==> src/rtl/bin2bcd_seq.sv <==
// bin2bcd_seq: iterative shift-and-add-3 binary-to-BCD converter, one bit per clock.
// Produces ones/tens/hundreds BCD digits for the display mux and holds them between conversions.
// Optional build macro: BIN2BCD_SATURATE_EN forces 9/9/9 on overflow (value > 999).
module bin2bcd_seq #(
  parameter int unsigned WIDTH = 10
) (
  input  logic             clk,
  input  logic             rst_n,
  input  logic             start,
  input  logic [WIDTH-1:0] bin_in,
  output logic             busy,
  output logic             done,
  output logic             overflow,
  output logic [3:0]       hex0char,
  output logic [3:0]       hex1char,
  output logic [3:0]       hex2char
);

  localparam int unsigned CNT_W  = 4;
  localparam int unsigned BCD_W  = 16;
  localparam int unsigned DIGITS = 4;

  typedef enum logic [1:0] {
    IDLE  = 2'd0,
    SHIFT = 2'd1,
    DONE  = 2'd2
  } state_t;

  state_t            state, state_nxt;
  logic [WIDTH-1:0]  sreg, sreg_nxt;
  logic [BCD_W-1:0]  scratch, scratch_nxt, adj;
  logic [CNT_W-1:0]  cnt, cnt_nxt;
  logic              busy_nxt, done_nxt, overflow_nxt;
  logic [3:0]        hex0_nxt, hex1_nxt, hex2_nxt;
  logic              ovf_c;

  // Add 3 to every scratch digit that is 5 or more, ahead of the shift
  always_comb begin
    adj = scratch;
    for (int i = 0; i < int'(DIGITS); i++) begin
      if (scratch[4*i +: 4] >= 4'd5) begin
        adj[4*i +: 4] = scratch[4*i +: 4] + 4'd3;
      end
    end
  end

  // Thousands digit non-zero means the value does not fit in three digits
  assign ovf_c = |scratch[15:12];

  // Next-state and next-register logic
  always_comb begin
    state_nxt    = state;
    sreg_nxt     = sreg;
    scratch_nxt  = scratch;
    cnt_nxt      = cnt;
    busy_nxt     = busy;
    done_nxt     = 1'b0;
    overflow_nxt = overflow;
    hex0_nxt     = hex0char;
    hex1_nxt     = hex1char;
    hex2_nxt     = hex2char;

    unique case (state)
      IDLE: begin
        if (start) begin
          sreg_nxt    = bin_in;
          scratch_nxt = '0;
          cnt_nxt     = '0;
          busy_nxt    = 1'b1;
          state_nxt   = SHIFT;
        end
      end
      SHIFT: begin
        {scratch_nxt, sreg_nxt} = {adj, sreg} << 1;
        cnt_nxt = cnt + CNT_W'(1);
        // Terminal compare at WIDTH-1 keeps the 4-bit counter from wrapping
        if (cnt == CNT_W'(WIDTH - 1)) begin
          state_nxt = DONE;
        end
      end
      DONE: begin
        overflow_nxt = ovf_c;
`ifdef BIN2BCD_SATURATE_EN
        if (ovf_c) begin
          hex0_nxt = 4'd9;
          hex1_nxt = 4'd9;
          hex2_nxt = 4'd9;
        end else begin
          hex0_nxt = scratch[3:0];
          hex1_nxt = scratch[7:4];
          hex2_nxt = scratch[11:8];
        end
`else
        hex0_nxt = scratch[3:0];
        hex1_nxt = scratch[7:4];
        hex2_nxt = scratch[11:8];
`endif
        done_nxt  = 1'b1;
        busy_nxt  = 1'b0;
        state_nxt = IDLE;
      end
      default: begin
        state_nxt = IDLE;
        busy_nxt  = 1'b0;
      end
    endcase
  end

  // State and datapath registers; reset aborts any conversion in flight
  always_ff @(posedge clk or negedge rst_n) begin
    if (!rst_n) begin
      state    <= IDLE;
      sreg     <= '0;
      scratch  <= '0;
      cnt      <= '0;
      busy     <= 1'b0;
      done     <= 1'b0;
      overflow <= 1'b0;
      hex0char <= 4'd0;
      hex1char <= 4'd0;
      hex2char <= 4'd0;
    end else begin
      state    <= state_nxt;
      sreg     <= sreg_nxt;
      scratch  <= scratch_nxt;
      cnt      <= cnt_nxt;
      busy     <= busy_nxt;
      done     <= done_nxt;
      overflow <= overflow_nxt;
      hex0char <= hex0_nxt;
      hex1char <= hex1_nxt;
      hex2char <= hex2_nxt;
    end
  end

endmodule
==> config.mk <==
export PLATFORM = ihp-sg13g2
export DESIGN_NAME = bin2bcd_seq
export DESIGN_NICKNAME = d
export VERILOG_FILES = /design/src/rtl/bin2bcd_seq.sv
export SDC_FILE = /design/constraint.sdc
export NUM_CORES = 1
export LEC_CHECK = 0
export BUFFER_PORTS_ARGS = -buffer_cell sg13g2_buf_2
export CAP_MARGIN = 0
export CORE_ASPECT_RATIO = 1.25
export CORE_MARGIN = 20
export CORE_UTILIZATION = 61
export CTS_CLUSTER_SIZE = 5
export DETAILED_ROUTE_END_ITERATION = 8
export GPL_TIMING_DRIVEN = 0
export PLACE_DENSITY = 0.86
export SLEW_MARGIN = 10
export SYNTH_ARGS = -nofsm -noshare
export SYNTH_HDL_FRONTEND = slang
export SYNTH_SLANG_ARGS = --single-unit
==> constraint.sdc <==
create_clock -name clk -period 1.31 [get_ports clk]
set_input_delay 0.0655 -clock clk [delete_from_list [all_inputs] [get_ports clk]]
set_output_delay 0.0655 -clock clk [all_outputs]
set_load 0.005 [all_outputs]
==> ihp-sg13g2_excerpts/config.mk <==
# Some lines of ihp-sg13g2/config.mk
# The design's config.mk overrides what is set with ?=.
export DONT_USE_CELLS += \
sg13g2_lgcp_1 \
sg13g2_sighold \
sg13g2_slgcp_1 \
sg13g2_dfrbp_2
export IO_PLACER_V ?= Metal2
export IO_PLACER_H ?= Metal3
export CORE_MARGIN ?= 17.5
export PLACE_DENSITY ?= 0.65
export MIN_ROUTING_LAYER    ?= Metal2
export MAX_ROUTING_LAYER    ?= Metal5
==> ihp-sg13g2_excerpts/tech.lef <==
# Some lines of ihp-sg13g2/lef/sg13g2_tech.lef
LAYER Metal2
  TYPE ROUTING ;
  DIRECTION VERTICAL ;
  PITCH 0.48 ;
  WIDTH 0.20 ;
END Metal2
LAYER Metal3
  TYPE ROUTING ;
  DIRECTION HORIZONTAL ;
  PITCH 0.42 ;
  WIDTH 0.20 ;
END Metal3
LAYER Metal4
  TYPE ROUTING ;
  DIRECTION VERTICAL ;
  PITCH 0.48 ;
  WIDTH 0.20 ;
END Metal4
LAYER Metal5
  TYPE ROUTING ;
  DIRECTION HORIZONTAL ;
  PITCH 0.42 ;
  WIDTH 0.20 ;
END Metal5
# Some lines of ihp-sg13g2/lef/sg13g2_stdcell.lef
SITE CoreSite
  CLASS CORE ;
  SIZE 0.48 BY 3.78 ;
END CoreSite
==> ihp-sg13g2_excerpts/setRC.tcl <==
# Some lines of ihp-sg13g2/setRC.tcl
# Resistance in kohm and capacitance in pF, per um of wire. Final timing uses extracted values instead.
set_layer_rc -layer Metal2 -resistance 2.53519E-03 -capacitance 1.69121E-04
set_layer_rc -layer Metal3 -resistance 1.54329E-03 -capacitance 1.82832E-04
set_layer_rc -layer Metal4 -resistance 6.31424E-04 -capacitance 1.66454E-04
set_layer_rc -layer Metal5 -resistance 6.84051E-04 -capacitance 8.57431E-05
set_wire_rc -signal -resistance 2.07259E-03 -capacitance 1.73072E-04
set_wire_rc -clock -resistance 2.48603E-03 -capacitance 1.44812E-04
==> ihp-sg13g2_excerpts/cells.lib <==
/* An excerpt, not the whole library; the values are those that the flow read. It holds, for a
   selection of cell families, the type with the most instances after synthesis of the first run.
   Some cells of the worst setup path after synthesis of the first run are included. Delay tables
   are given for some arcs of that path, cut to the rows and columns near its slews and loads. Of an
   arc's conditions, only those that set its delay on the path are kept. Everything else is left
   out. */
/* ihp-sg13g2/lib/sg13g2_stdcell_typ_1p20V_25C.lib */
library (sg13g2_stdcell_typ_1p20V_25C) {
  delay_model : table_lookup;
  capacitive_load_unit (1,pf);
  leakage_power_unit : "1pW";
  time_unit : "1ns";
  voltage_unit : "1V";
  nom_temperature : 25;
  nom_voltage : 1.2;
  operating_conditions (sg13g2_stdcell_typ_1p20V_25C) {
    process : 1;
    temperature : 25;
    voltage : 1.2;
  }
  lu_table_template (TIMING_DELAY_7x7ds1) {
    variable_1 : input_net_transition;
    variable_2 : total_output_net_capacitance;
  }
  cell (sg13g2_a21oi_1) {
    area : 9.072;
    cell_leakage_power : 114.477;
    pin (Y) {
      direction : "output";
      function : "!((A1*A2)+B1)";
      max_capacitance : 0.3;
      timing () {
        related_pin : "B1";
        timing_sense : negative_unate;
        timing_type : combinational;
        when : "(A1 * !A2)";
        cell_fall (TIMING_DELAY_7x7ds1) {
          index_1 ("0.0186, 0.0966");
          index_2 ("0.001, 0.0234, 0.039");
          values ( \
            "0.0222611, 0.0743531, 0.10908", \
            "0.0440485, 0.120523, 0.158282" \
          );
        }
      }
    }
    pin (A1) {
      direction : "input";
      capacitance : 0.00301392;
    }
    pin (A2) {
      direction : "input";
      capacitance : 0.00304949;
    }
    pin (B1) {
      direction : "input";
      capacitance : 0.00287829;
    }
  }
  cell (sg13g2_and2_1) {
    area : 9.072;
    pin (X) {
      direction : "output";
      function : "(A*B)";
      max_capacitance : 0.3;
      timing () {
        related_pin : "B";
        timing_sense : positive_unate;
        timing_type : combinational;
        cell_rise (TIMING_DELAY_7x7ds1) {
          index_1 ("0.0186, 0.0966");
          index_2 ("0.001, 0.0234, 0.039");
          values ( \
            "0.0708644, 0.139707, 0.183297", \
            "0.101782, 0.171414, 0.21506" \
          );
        }
      }
    }
    pin (A) {
      direction : "input";
      capacitance : 0.00254256;
    }
    pin (B) {
      direction : "input";
      capacitance : 0.00253612;
    }
  }
  cell (sg13g2_dfrbpq_1) {
    area : 48.9888;
    cell_leakage_power : 510.516;
    pin (Q) {
      direction : "output";
      function : "IQ";
      max_capacitance : 0.3;
      timing () {
        related_pin : "CLK";
        timing_sense : non_unate;
        timing_type : rising_edge;
        cell_rise (TIMING_DELAY_7x7ds1) {
          index_1 ("0.0186, 0.0966");
          index_2 ("0.0234, 0.039");
          values ( \
            "0.221556, 0.264872", \
            "0.259702, 0.303134" \
          );
        }
      }
    }
    pin (CLK) {
      direction : "input";
      capacitance : 0.00276968;
    }
    pin (D) {
      direction : "input";
      capacitance : 0.00141962;
    }
    pin (RESET_B) {
      direction : "input";
      capacitance : 0.00508666;
    }
    ff (IQ,IQN) {
      clear : "RESET_B'";
      clocked_on : "CLK";
      next_state : "D";
    }
  }
  cell (sg13g2_nand2_1) {
    area : 7.2576;
    cell_leakage_power : 81.2456;
    pin (Y) {
      direction : "output";
      function : "!(A*B)";
      max_capacitance : 0.3;
    }
    pin (A) {
      direction : "input";
      capacitance : 0.00288593;
    }
    pin (B) {
      direction : "input";
      capacitance : 0.00297812;
    }
  }
  cell (sg13g2_o21ai_1) {
    area : 9.072;
    cell_leakage_power : 126.64;
    pin (Y) {
      direction : "output";
      function : "!((A1+A2)*B1)";
      max_capacitance : 0.3;
      timing () {
        related_pin : "A2";
        timing_sense : negative_unate;
        timing_type : combinational;
        cell_rise (TIMING_DELAY_7x7ds1) {
          index_1 ("0.0186, 0.0966");
          index_2 ("0.001, 0.0234");
          values ( \
            "0.0584838, 0.216364", \
            "0.0878974, 0.251992" \
          );
        }
      }
    }
    pin (A1) {
      direction : "input";
      capacitance : 0.00337155;
    }
    pin (A2) {
      direction : "input";
      capacitance : 0.0033406;
    }
    pin (B1) {
      direction : "input";
      capacitance : 0.00320963;
    }
  }
}
==> The excerpt's cells in the synthesized netlist of the first run <==
{ "synth_cells_by_type": {"columns": ["cell_type", "count", "area_um2"], "rows": [
  ["dfrbpq_1", 47, 2302.5],
  ["o21ai_1", 28, 254.0],
  ["nand2_1", 21, 152.4],
  ["a21oi_1", 17, 154.2],
  ["and2_1", 11, 99.8],
  ["types not in the excerpt (18)", 95, 993.8],
  ["all cells", 219, 3956.8]
]} }

==> Worst setup path after synthesis of the first run, arc by arc <==
No wires, ideal clock.
{ "synth_path_start": {"path_type": "reg2reg", "launch_clk_at_ns": 0.0000} }
{ "synth_arcs": {"columns": ["cell_type", "pins", "edges", "input_transition_ns", "fanout", "load_pF", "cell_delay_ns", "t_out_ns"], "rows": [
  ["dfrbpq_1", "CLK -> Q", "rise -> rise", 0.0000, 8, 0.0256, 0.2187, 0.2187],
  ["nand2b_1", "A_N -> Y", "rise -> rise", 0.1121, 4, 0.0129, 0.1248, 0.3434],
  ["buf_4", "A -> X", "rise -> rise", 0.0756, 10, 0.0272, 0.1229, 0.4664],
  ["and2_1", "B -> X", "rise -> rise", 0.0459, 1, 0.0030, 0.0877, 0.5541],
  ["a21oi_1", "B1 -> Y", "rise -> fall", 0.0269, 1, 0.0032, 0.0298, 0.5839],
  ["o21ai_1", "A2 -> Y", "fall -> rise", 0.0449, 1, 0.0014, 0.0713, 0.6552]
]} }
{ "synth_capture": {"arrival_time_ns": 0.6552, "t_required_ns": 1.1829, "slack_ns": 0.5276} }

==> results of run 1 <==
==> sequential cells by signal (all words and copies together), names as in the netlist <==
register  count
state         2
cnt           4
busy          1
hex0char      4
scratch      16
sreg         10
overflow      1
hex1char      4
hex2char      4
done          1
==> stage by stage <==
stage          instance area (µm²)  util [%]  cells
2_1_floorplan                 3960         -    219
3_3_place_gp                  4200      67.6    246
5_1_grt                       4470      71.8    273
6_report                      4470      71.8    273
3_5_place_dp                  4330      69.6    263
4_1_cts                       4460      71.8    273
==> what timing repair did <==
item / CTS / global route
gates resized for setup: 1 / 1
setup endpoints to repair: 1 / 1
hold buffers: 0 / 0
==> worst paths after layout <==
| check | depth (start not counted) | slack, ns | end | startpoint |
|---|---|---|---|---|
| max | 6 | 0.1 | sreg[1] | state[0] |
| min | 3 | 0.06 | busy | start |
| min in group asynchronous | 2 | 0.17 | sreg[7] | rst_n |
| min reg2reg | 2 | 0.29 | sreg[9] | sreg[9] |
| max in group asynchronous | 3 | 0.81 | scratch[15] | rst_n |
| max reg2reg | 6 | 0.1 | sreg[1] | state[0] |
==> synthesized netlist by cell type, types with 3 or more instances <==
library cell and instances:
or2_1 3, a21oi_1 17, and2_1 11, buf_2 3, a22oi_1 12, nor2b_1 3
nor3_1 5, xnor2_1 3, nand2_1 21, nand3_1 5, nor2_1 14, mux2_1 14
o21ai_1 28, dfrbpq_1 47, inv_1 15, a21o_1 3, nand2b_1 6, buf_4 4
==> cells by family (layout without fill, tap and decap cells) <==
family | Yosys count | after routing | synth area share, %
AOI/OAI and AO/OA | 60 | 60 | 14.6
xor gates and xnor gates | 3 | 3 | 1.10
buffers and inverters | 25 | 79 | 5.18
DFF | 47 | 47 | 58.2
muxes | 14 | 14 | 6.42
and+or+nand+nor | 70 | 70 | 14.5
==> cell usage in the layout, fill, tap and decap left out <==
cell type / n
a21o_1: 3
a21oi_1: 17
a22oi_1: 12
and2_1: 11
buf_1: 17
buf_2: 31
buf_4: 13
buf_8: 1
dfrbpq_1: 46
dfrbpq_2: 1
inv_1: 16
inv_2: 1
mux2_1: 14
nand2_1: 21
nand2_2: 1
nand2b_1: 6
nand3_1: 5
nor2_1: 14
nor2b_1: 3
nor3_1: 5
nor4_1: 1
o21ai_1: 28
or2_1: 3
xnor2_1: 3
==> metal layers <==
metal   vias up  global-route usage (%)
Metal5        -                       0
Metal4        0                       0
Metal3       41                    8.79
Metal2      726                    17.0
Metal1      889                       -
==> power breakdown <==
group          internal, mW  switching [mW]
sequential             2.72           0.316
combinational         0.696           0.709
clock                 0.255           0.289
==> tightest hold or removal path: cells and delay by family <==
kind / cells / cell delay (ns)
AND/OR/NAND/NOR: 1 / 0.03
buffers and inverters: 1 / 0.07
AO/OA/AOI/OAI: 1 / 0.08
==> layout make-up <==
cell class | count | area [µm²]
flip-flops and latches | 47 | 2300
repair buffers | 44 | 370
clock buffers | 9 | 131
fillers | 297 | 1750
plain buffers | 9 | 116
multi-input cells | 147 | 1450
inverters | 16 | 88.9
clock inverters | 1 | 5.44
==> metrics.md, run 1 <==
| Metric | Value |
|---|---|
| Status | finished clean |
| Setup crit end kind | flip-flop |
| Worst-skew pair later-pin latency | 0.22 ns |
| Max Slew Vio Count | 0 |
| Max IR drop VDD | 9130 µV |
| Slew margin rel. | 90.6% |
| Sink Count | 47 |
| Post-synthesis sequential area ratio | 58.2% |
| Synth Flop Type | dfrbpq_1 |
| Count of cell types in the netlist | 23 |
| # setup viols final | 0 |
| Final WS setup | 0.0989 ns |
| Placer congestion estimate | 0.505 |
| Die width | 112 µm |
| Clock skew | 0.00525 ns |
| Tot Pwr | 4.98 mW |
| Row cnt | 23 |
| Syn Inst Count | 219 |
| Area grow syn2layout | 12.8% |
| Die Area | 14600 µm² |
| Crit-path slowest cell | dfrbpq_1 |
| Pwr Density | 1120 nW/µm² |
| Dpl ws | 0.0152 ns |
| CTS max path bufs | 2 |
| Worst Path Max Fanout | 8 |
| PortBufs | 27 |
| DPL Wire Length | 4.87 mm |
| Largest net degree at the start of global routing | 9 |
| Metal3 routed WL | 2.72 mm |
| HP Class | input port to flip-flop |
| DIE HEIGHT | 130 µm |
| Hold Slack | 0.0566 ns |
| Detailed-route DRC error count | 0 |
| Root Driver | buf_4 |
| # diodes | 0 |
| Syn Std Cell Area | 3960 µm² |
| TritonRoute pass-1 iters | 4 |
| DR WL/cell | 23.0 µm |
| Post-layout min period | 1.21 ns |
| Top cell by count, worst path | o21ai_1 |
| Post-CTS setup buffers | 0 |
| Post-synth top area cell | dfrbpq_1 |
| Routed wire length | 6.29 mm |
| Critical path's top delay family | buffers and inverters |
| Metal2 Wirelength | 3.33 mm |
| Metal4 WL | 242 µm |
| RSZ-0062 raised after global routing | false |
| GRT Resource Usage Total | 6.21% |
| NumNets Final | 287 |
| Period utilization | 92.4% |
| Mean post-synth cell area | 18.1 µm² |
| CP startpoint kind | flip-flop |
| Core ar. | 6220 µm² |
| Post-route setup TNS | 0 ns |
| Crit-path cells | o21ai_1, buf_4, buf_2, buf_8, buf_1, o21ai_1 |
| Well tap count | 0 |
| Area contributors post-synth | dfrbpq_1 (58%), mux2_1 (6.4%), o21ai_1 (6.4%) |
| Yosys warnings | 1 |
| Critical Path RT | 1.41 ns |
| Worst Tran Pin Value | 0.235 ns |
| Max-fanout violation count | 0 |
| Uppermost routed layer | Metal4 |
| Ratio of cells with drive above 1 in the final layout | 17.6% |
| Vias/cell | 6.07 |
| Number of global-route vias before repair | 1631 |
| CTS tree | built |
| Initial core utilization | 63.6% |
| Crit path kind | flip-flop to flip-flop |
| Max Cap Viol | 0 |
| Clock Pin Slew Worst Setup and Hold Paths | 0.05 ns |
| Worst EP arrival | 1.31 ns |
| H-tree depth | 3 |
| Antenna Nets Post-Route | 0 |
| DR iter-0 viols | 94 |
| DR vias | 1656 |
| Synth top area share | 58.2% |
| Gr ovfl total | 0 |
| Max incr delay on CP | 0.24 ns |
| CTS Buf Count | 9 |
| Leakage power | 133 nW |
| Buf/Inv on CP | 4 |
| IO Pins | 28 |
| First-pass GRT wire length | 10.0 mm |
| #FFs+latches synth | 47 |
| Initial antenna violation count | 0 |
| Mapped Nets | 232 |
| Final hold violation count | 0 |
| Fmax | 0.826 GHz |
No activity file was read; power rests on OpenSTA's default activity.
==> run 2, diff against run 1 <==
MAX_ROUTING_LAYER = Metal4   (was not set)
RECOVER_POWER = 25   (was not set)
==> run 2 against run 1 <==
  * Combinational power about the same
  * First-iteration DRC count rose by 2.1%
  * Worst setup slack got worse by 0.021 ns
  * Highest routed layer unchanged
  * Worst hold slack about the same
  * Die area unchanged
  * Flip-flop and latch count did not move
  * Cell area about the same
==> metrics.md, run 2 (same netlist as run 1, synthesis figures left out) <==
| Metric | Value |
|---|---|
| H-tree depth | 3 |
| CTS Buf Count | 9 |
| Clock Pin Slew Worst Setup and Hold Paths | 0.05 ns |
| Worst Tran Pin Value | 0.230 ns |
| Biggest regs | scratch x16, sreg x10 |
| TritonRoute pass-1 iters | 5 |
| Setup slack, reg-to-reg | 0.08 ns |
| Antenna Nets Post-Route | 0 |
| DIE HEIGHT | 130 µm |
| Crit path kind | flip-flop to flip-flop |
| Hold Slack | 0.0569 ns |
| CTS tree | built |
| Routed wire length | 6.33 mm |
| Setup crit end kind | flip-flop |
| RSZ-0062 raised after global routing | false |
| Most frequent cells in the layout | dfrbpq_1 (46), buf_2 (30), o21ai_1 (28) |
| Most common cell after layout, fill and taps aside | dfrbpq_1 |
| Gr ovfl total | 0 |
| Die Area | 14600 µm² |
| Worst EP arrival | 1.33 ns |
| Initial antenna violation count | 0 |
| Max Cap Viol | 0 |
| Top cell by count, worst path | o21ai_1 |
| Core ar. | 6220 µm² |
| Post-route setup TNS | 0 ns |
| IO Pins | 28 |
| DR WL/cell | 23.2 µm |
| Crit-path cells | o21ai_1, buf_4, buf_2, buf_8, buf_1, o21ai_1 |
| Final WS setup | 0.0776 ns |
| DR iter-0 viols | 96 |
| Critical Path RT | 1.41 ns |
| Sink Count | 47 |
| Slew margin rel. | 90.8% |
| Crit-path slowest cell | dfrbpq_1 |
| Dpl ws | 0.0152 ns |
| Clock skew | 0.00528 ns |
| Ratio of cells with drive above 1 in the final layout | 17.2% |
| Filler cells | 297 |
| Max Slew Vio Count | 0 |
| CP startpoint kind | flip-flop |
| Final hold violation count | 0 |
| Max IR drop VDD | 9170 µV |
| Fmax | 0.811 GHz |
| Most flop-heavy register | scratch |
| NumNets Final | 287 |
| DPL Wire Length | 4.87 mm |
| Max-fanout violation count | 0 |
| # setup viols final | 0 |
| Worst-skew pair later-pin latency | 0.22 ns |
| Worst Path Max Fanout | 8 |
| Initial core utilization | 63.6% |
| Post-layout min period | 1.23 ns |
| Detailed-route DRC error count | 0 |
| CTS max path bufs | 2 |
| Leakage power | 133 nW |
| Vias/cell | 6.07 |
| Well tap count | 0 |
| Row cnt | 23 |
| Placer congestion estimate | 0.627 |
| DR vias | 1657 |
| Status | finished clean |
| GRT Resource Usage Total | 8.66% |
| PortBufs | 27 |
| Number of global-route vias before repair | 1624 |
| HP Class | input port to flip-flop |
| # diodes | 0 |
| Root Driver | buf_4 |
| Area grow syn2layout | 12.8% |
| First-pass GRT wire length | 10.0 mm |
| Largest net degree at the start of global routing | 9 |
| Pwr Density | 1120 nW/µm² |
| Die width | 112 µm |
| Max reg flops | 16 |
| Period utilization | 94.1% |
| Max incr delay on CP | 0.24 ns |
==> run 2: changes by cell type in the layout (fill, tap and decap cells not counted) <==
cell,before,now
buf_2,31,30
buf_1,17,18
==> run 2: path summary, 6_finish.rpt <==
| kind | depth (start not counted) | start | endpoint |
|---|---|---|---|
| worst max-delay path | 6 | state[0] | sreg[1] |
| worst min-delay path | 3 | start | busy |
| worst max register to register | 6 | state[0] | sreg[1] |
| worst min register to register | 2 | sreg[9] | sreg[9] |
| max in group asynchronous | 3 | rst_n | scratch[13] |
| min in group asynchronous | 2 | rst_n | sreg[7] |
==> run 2: metrics by stage <==
stage | instances | instance area [µm²] | total power, mW | util, %
CTS | 273 | 4460 | 5.02 | 71.8
detailed placement | 263 | 4330 | 4.48 | 69.6
global route | 273 | 4460 | 5.27 | 71.8
global placement | 246 | 4200 | 4.34 | 67.6
floorplan | 219 | 3960 | 3.98 | -
finish | 273 | 4460 | 4.99 | 71.8
==> run 2: metal layers <==
layer   up-vias  wire length, µm  GRT usage, %  part of all wire, %
Metal1      891                -             -                    -
Metal2      733             3480          17.2                   55
Metal3       33             2700          8.74                   43
Metal4        0              149             0                  2.4
Metal5        -                0             -                    0
==> run 2: final cells by class <==
type	instances	area (µm²)	share of cell area [%]
multi-input cells	147	1450	32.5
clock buffers	9	131	2.93
repair buffers	44	368	8.25
clock inverters	1	5.44	0.122
inverters	16	88.9	1.99
flip-flops and latches	47	2300	51.6
plain buffers	9	116	2.60
==> run 2: what timing repair did <==
item | CTS | global route
setup buffers | 0 | 0
endpoints found under the setup margin | 1 | 1
resized for setup | 1 | 1
hold buffers | 0 | 0
==> run 2: where the power goes <==
group          internal (mW)  switching [mW]
Sequential              2.72           0.316
Clock                  0.255           0.290
Combinational          0.696           0.716
Total                   3.67            1.32
==> run 2: worst max-delay path: cells and delay by family, from the launching register on <==
kind                   cells  cell delay [ns]
buffers and inverters      4             0.56
AO/OA/AOI/OAI              2             0.29
flip-flops                 1             0.24
==> run 3, diff against run 2 <==
CORE_ASPECT_RATIO = not set   (was 1.25)
==> run 3 against run 2 <==
  * Critical path type unchanged
  * Clock power is essentially flat
  * Final cell count grew 0.37%
  * Clock skew grew 0.0014 ns
==> metrics.md, run 3 (same netlist as run 1, synthesis figures left out) <==
| Metric | Value |
|---|---|
| Slew margin rel. | 90.4% |
| DR vias | 1711 |
| Die Area | 14500 µm² |
| Area grow syn2layout | 13.0% |
| Well tap count | 0 |
| DR iter-0 viols | 91 |
| Worst Tran Pin Value | 0.240 ns |
| Root Driver | buf_4 |
| Initial antenna violation count | 0 |
| Area after DPL | 4330 µm² |
| Max-fanout violation count | 0 |
| Initial core utilization | 65.3% |
| Worst Path Max Fanout | 8 |
| # setup viols final | 0 |
| RSZ-0062 raised after global routing | false |
| CTS tree | built |
| PortBufs | 27 |
| Number of global-route vias before repair | 1689 |
| Most common cell after layout, fill and taps aside | dfrbpq_1 |
| CTS max path bufs | 2 |
| Most flop-heavy register | scratch |
| Reg area | 2300 µm² |
| Part of the power in combinational logic | 29.1% |
| DR WL/cell | 24.5 µm |
| CTS Buf Count | 9 |
| Dpl ws | -0.0203 ns |
| Final WS setup | 0.132 ns |
| Biggest regs | scratch x16, sreg x10 |
| Leakage power | 125 nW |
| Post-route design area | 4470 µm² |
| Pwr Density | 1130 nW/µm² |
| CP startpoint kind | flip-flop |
| HP Class | input port to flip-flop |
| NumNets Final | 288 |
| Fmax | 0.849 GHz |
| H-tree depth | 3 |
| Tot Pwr | 5.06 mW |
| Placer congestion estimate | 0.617 |
| Ratio of cells with drive above 1 in the final layout | 17.2% |
| Detailed-route DRC error count | 0 |
| Max IR drop VDD | 13900 µV |
| # diodes | 0 |
| Max Cap Viol | 0 |
| Sink Count | 47 |
| DIE HEIGHT | 121 µm |
| Area of the multi-input gates | 1450 µm² |
| TritonRoute pass-1 iters | 4 |
| Sequential share of power | 60.1% |
| Vias/cell | 6.24 |
| Filler cells | 279 |
| Most frequent cells in the layout | dfrbpq_1 (46), buf_2 (30), o21ai_1 (28) |
| DPL Wire Length | 5.10 mm |
| Antenna Nets Post-Route | 0 |
| Core ar. | 6060 µm² |
| Switching pwr | 1.38 mW |
| Routed wire length | 6.70 mm |
| Period utilization | 89.9% |
| Row cnt | 20 |
| Post-layout min period | 1.18 ns |
| Final hold violation count | 0 |
| Clock skew | 0.00663 ns |
| Largest net degree at the start of global routing | 9 |
| Post-CTS Hold Buffers | 0 |
| Gr ovfl total | 0 |
| Setup crit end kind | flip-flop |
| Status | finished clean |
| Worst-skew pair later-pin latency | 0.23 ns |
| Hold Slack | 0.0707 ns |
| Switching Share | 27.4% |
| Worst EP arrival | 1.28 ns |
| Cell internal pwr | 3.67 mW |
| Max reg flops | 16 |
| Critical Path RT | 1.41 ns |
| Clk pwr share | 10.8% |
| GRT Resource Usage Total | 9.35% |
| Post-route setup TNS | 0 ns |
| First-pass GRT wire length | 10.7 mm |
| Die width | 121 µm |
| Clock Pin Slew Worst Setup and Hold Paths | 0.05 ns |
| Crit path kind | flip-flop to flip-flop |
| Max Slew Vio Count | 0 |
| IO Pins | 28 |
run 3: cell count changes in the layout (fill, tap and decap cells not counted), sizes merged:
cell,before,now
buf,62,63
run 3: layout make-up:
| type | instances | share of cell area [%] |
|---|---|---|
| Clock buffer | 9 | 2.92 |
| Inverter | 16 | 1.99 |
| Clock inverter | 1 | 0.122 |
| Buffer | 9 | 2.60 |
| Multi-Input combinational cell | 147 | 32.4 |
| Timing Repair Buffer | 45 | 8.40 |
| Sequential cell | 47 | 51.5 |
run 3: final timing paths:
kind | from | to | slack [ns] | cells past startpoint
worst max-delay path | state[0] | sreg[9] | 0.13 | 6
worst min-delay path | start | busy | 0.07 | 3
worst max register to register | state[0] | sreg[9] | 0.13 | 6
worst min register to register | hex0char[2] | hex0char[2] | 0.29 | 2
max in group asynchronous | rst_n | sreg[5] | 0.53 | 4
min in group asynchronous | rst_n | state[1] | 0.20 | 2
run 3: timing repair:
action                                  in CTS  in global routing
setup buffers                                0                  1
resized for setup                            1                  1
endpoints found under the setup margin       7                  1
pin swaps                                    0                  1
run 3: through the flow:
| stage | std cells | util [%] |
|---|---|---|
| after global routing | 274 | 73.8 |
| final | 274 | 73.8 |
| after global placement | 246 | 69.3 |
| after detailed placement | 263 | 71.4 |
| after floorplan | 219 | - |
| after CTS | 273 | 73.7 |
run 3: power groups by stage:
| stage | registers (mW) | clock network (mW) | logic (mW) |
|---|---|---|---|
| after global placement | 3.04 | 0 | 1.31 |
| after detailed placement | 3.07 | 0 | 1.44 |
| after global routing | 3.09 | 0.611 | 1.64 |
| after CTS | 3.04 | 0.560 | 1.46 |
| after floorplan | 2.98 | 0 | 1.00 |
| final | 3.04 | 0.548 | 1.47 |
run 3: layer usage:
layer   wire [µm]  GRT usage [%]
Metal5          0              -
Metal4        212         0.0667
Metal3       2900           9.74
Metal2       3580           18.1
run 3: worst max-delay path: stages, from the launching register on:
cell	delay [ns]
dfrbpq_1	0.25
o21ai_1	0.14
buf_4	0.14
buf_2	0.15
buf_8	0.10
buf_1	0.17
o21ai_1	0.10
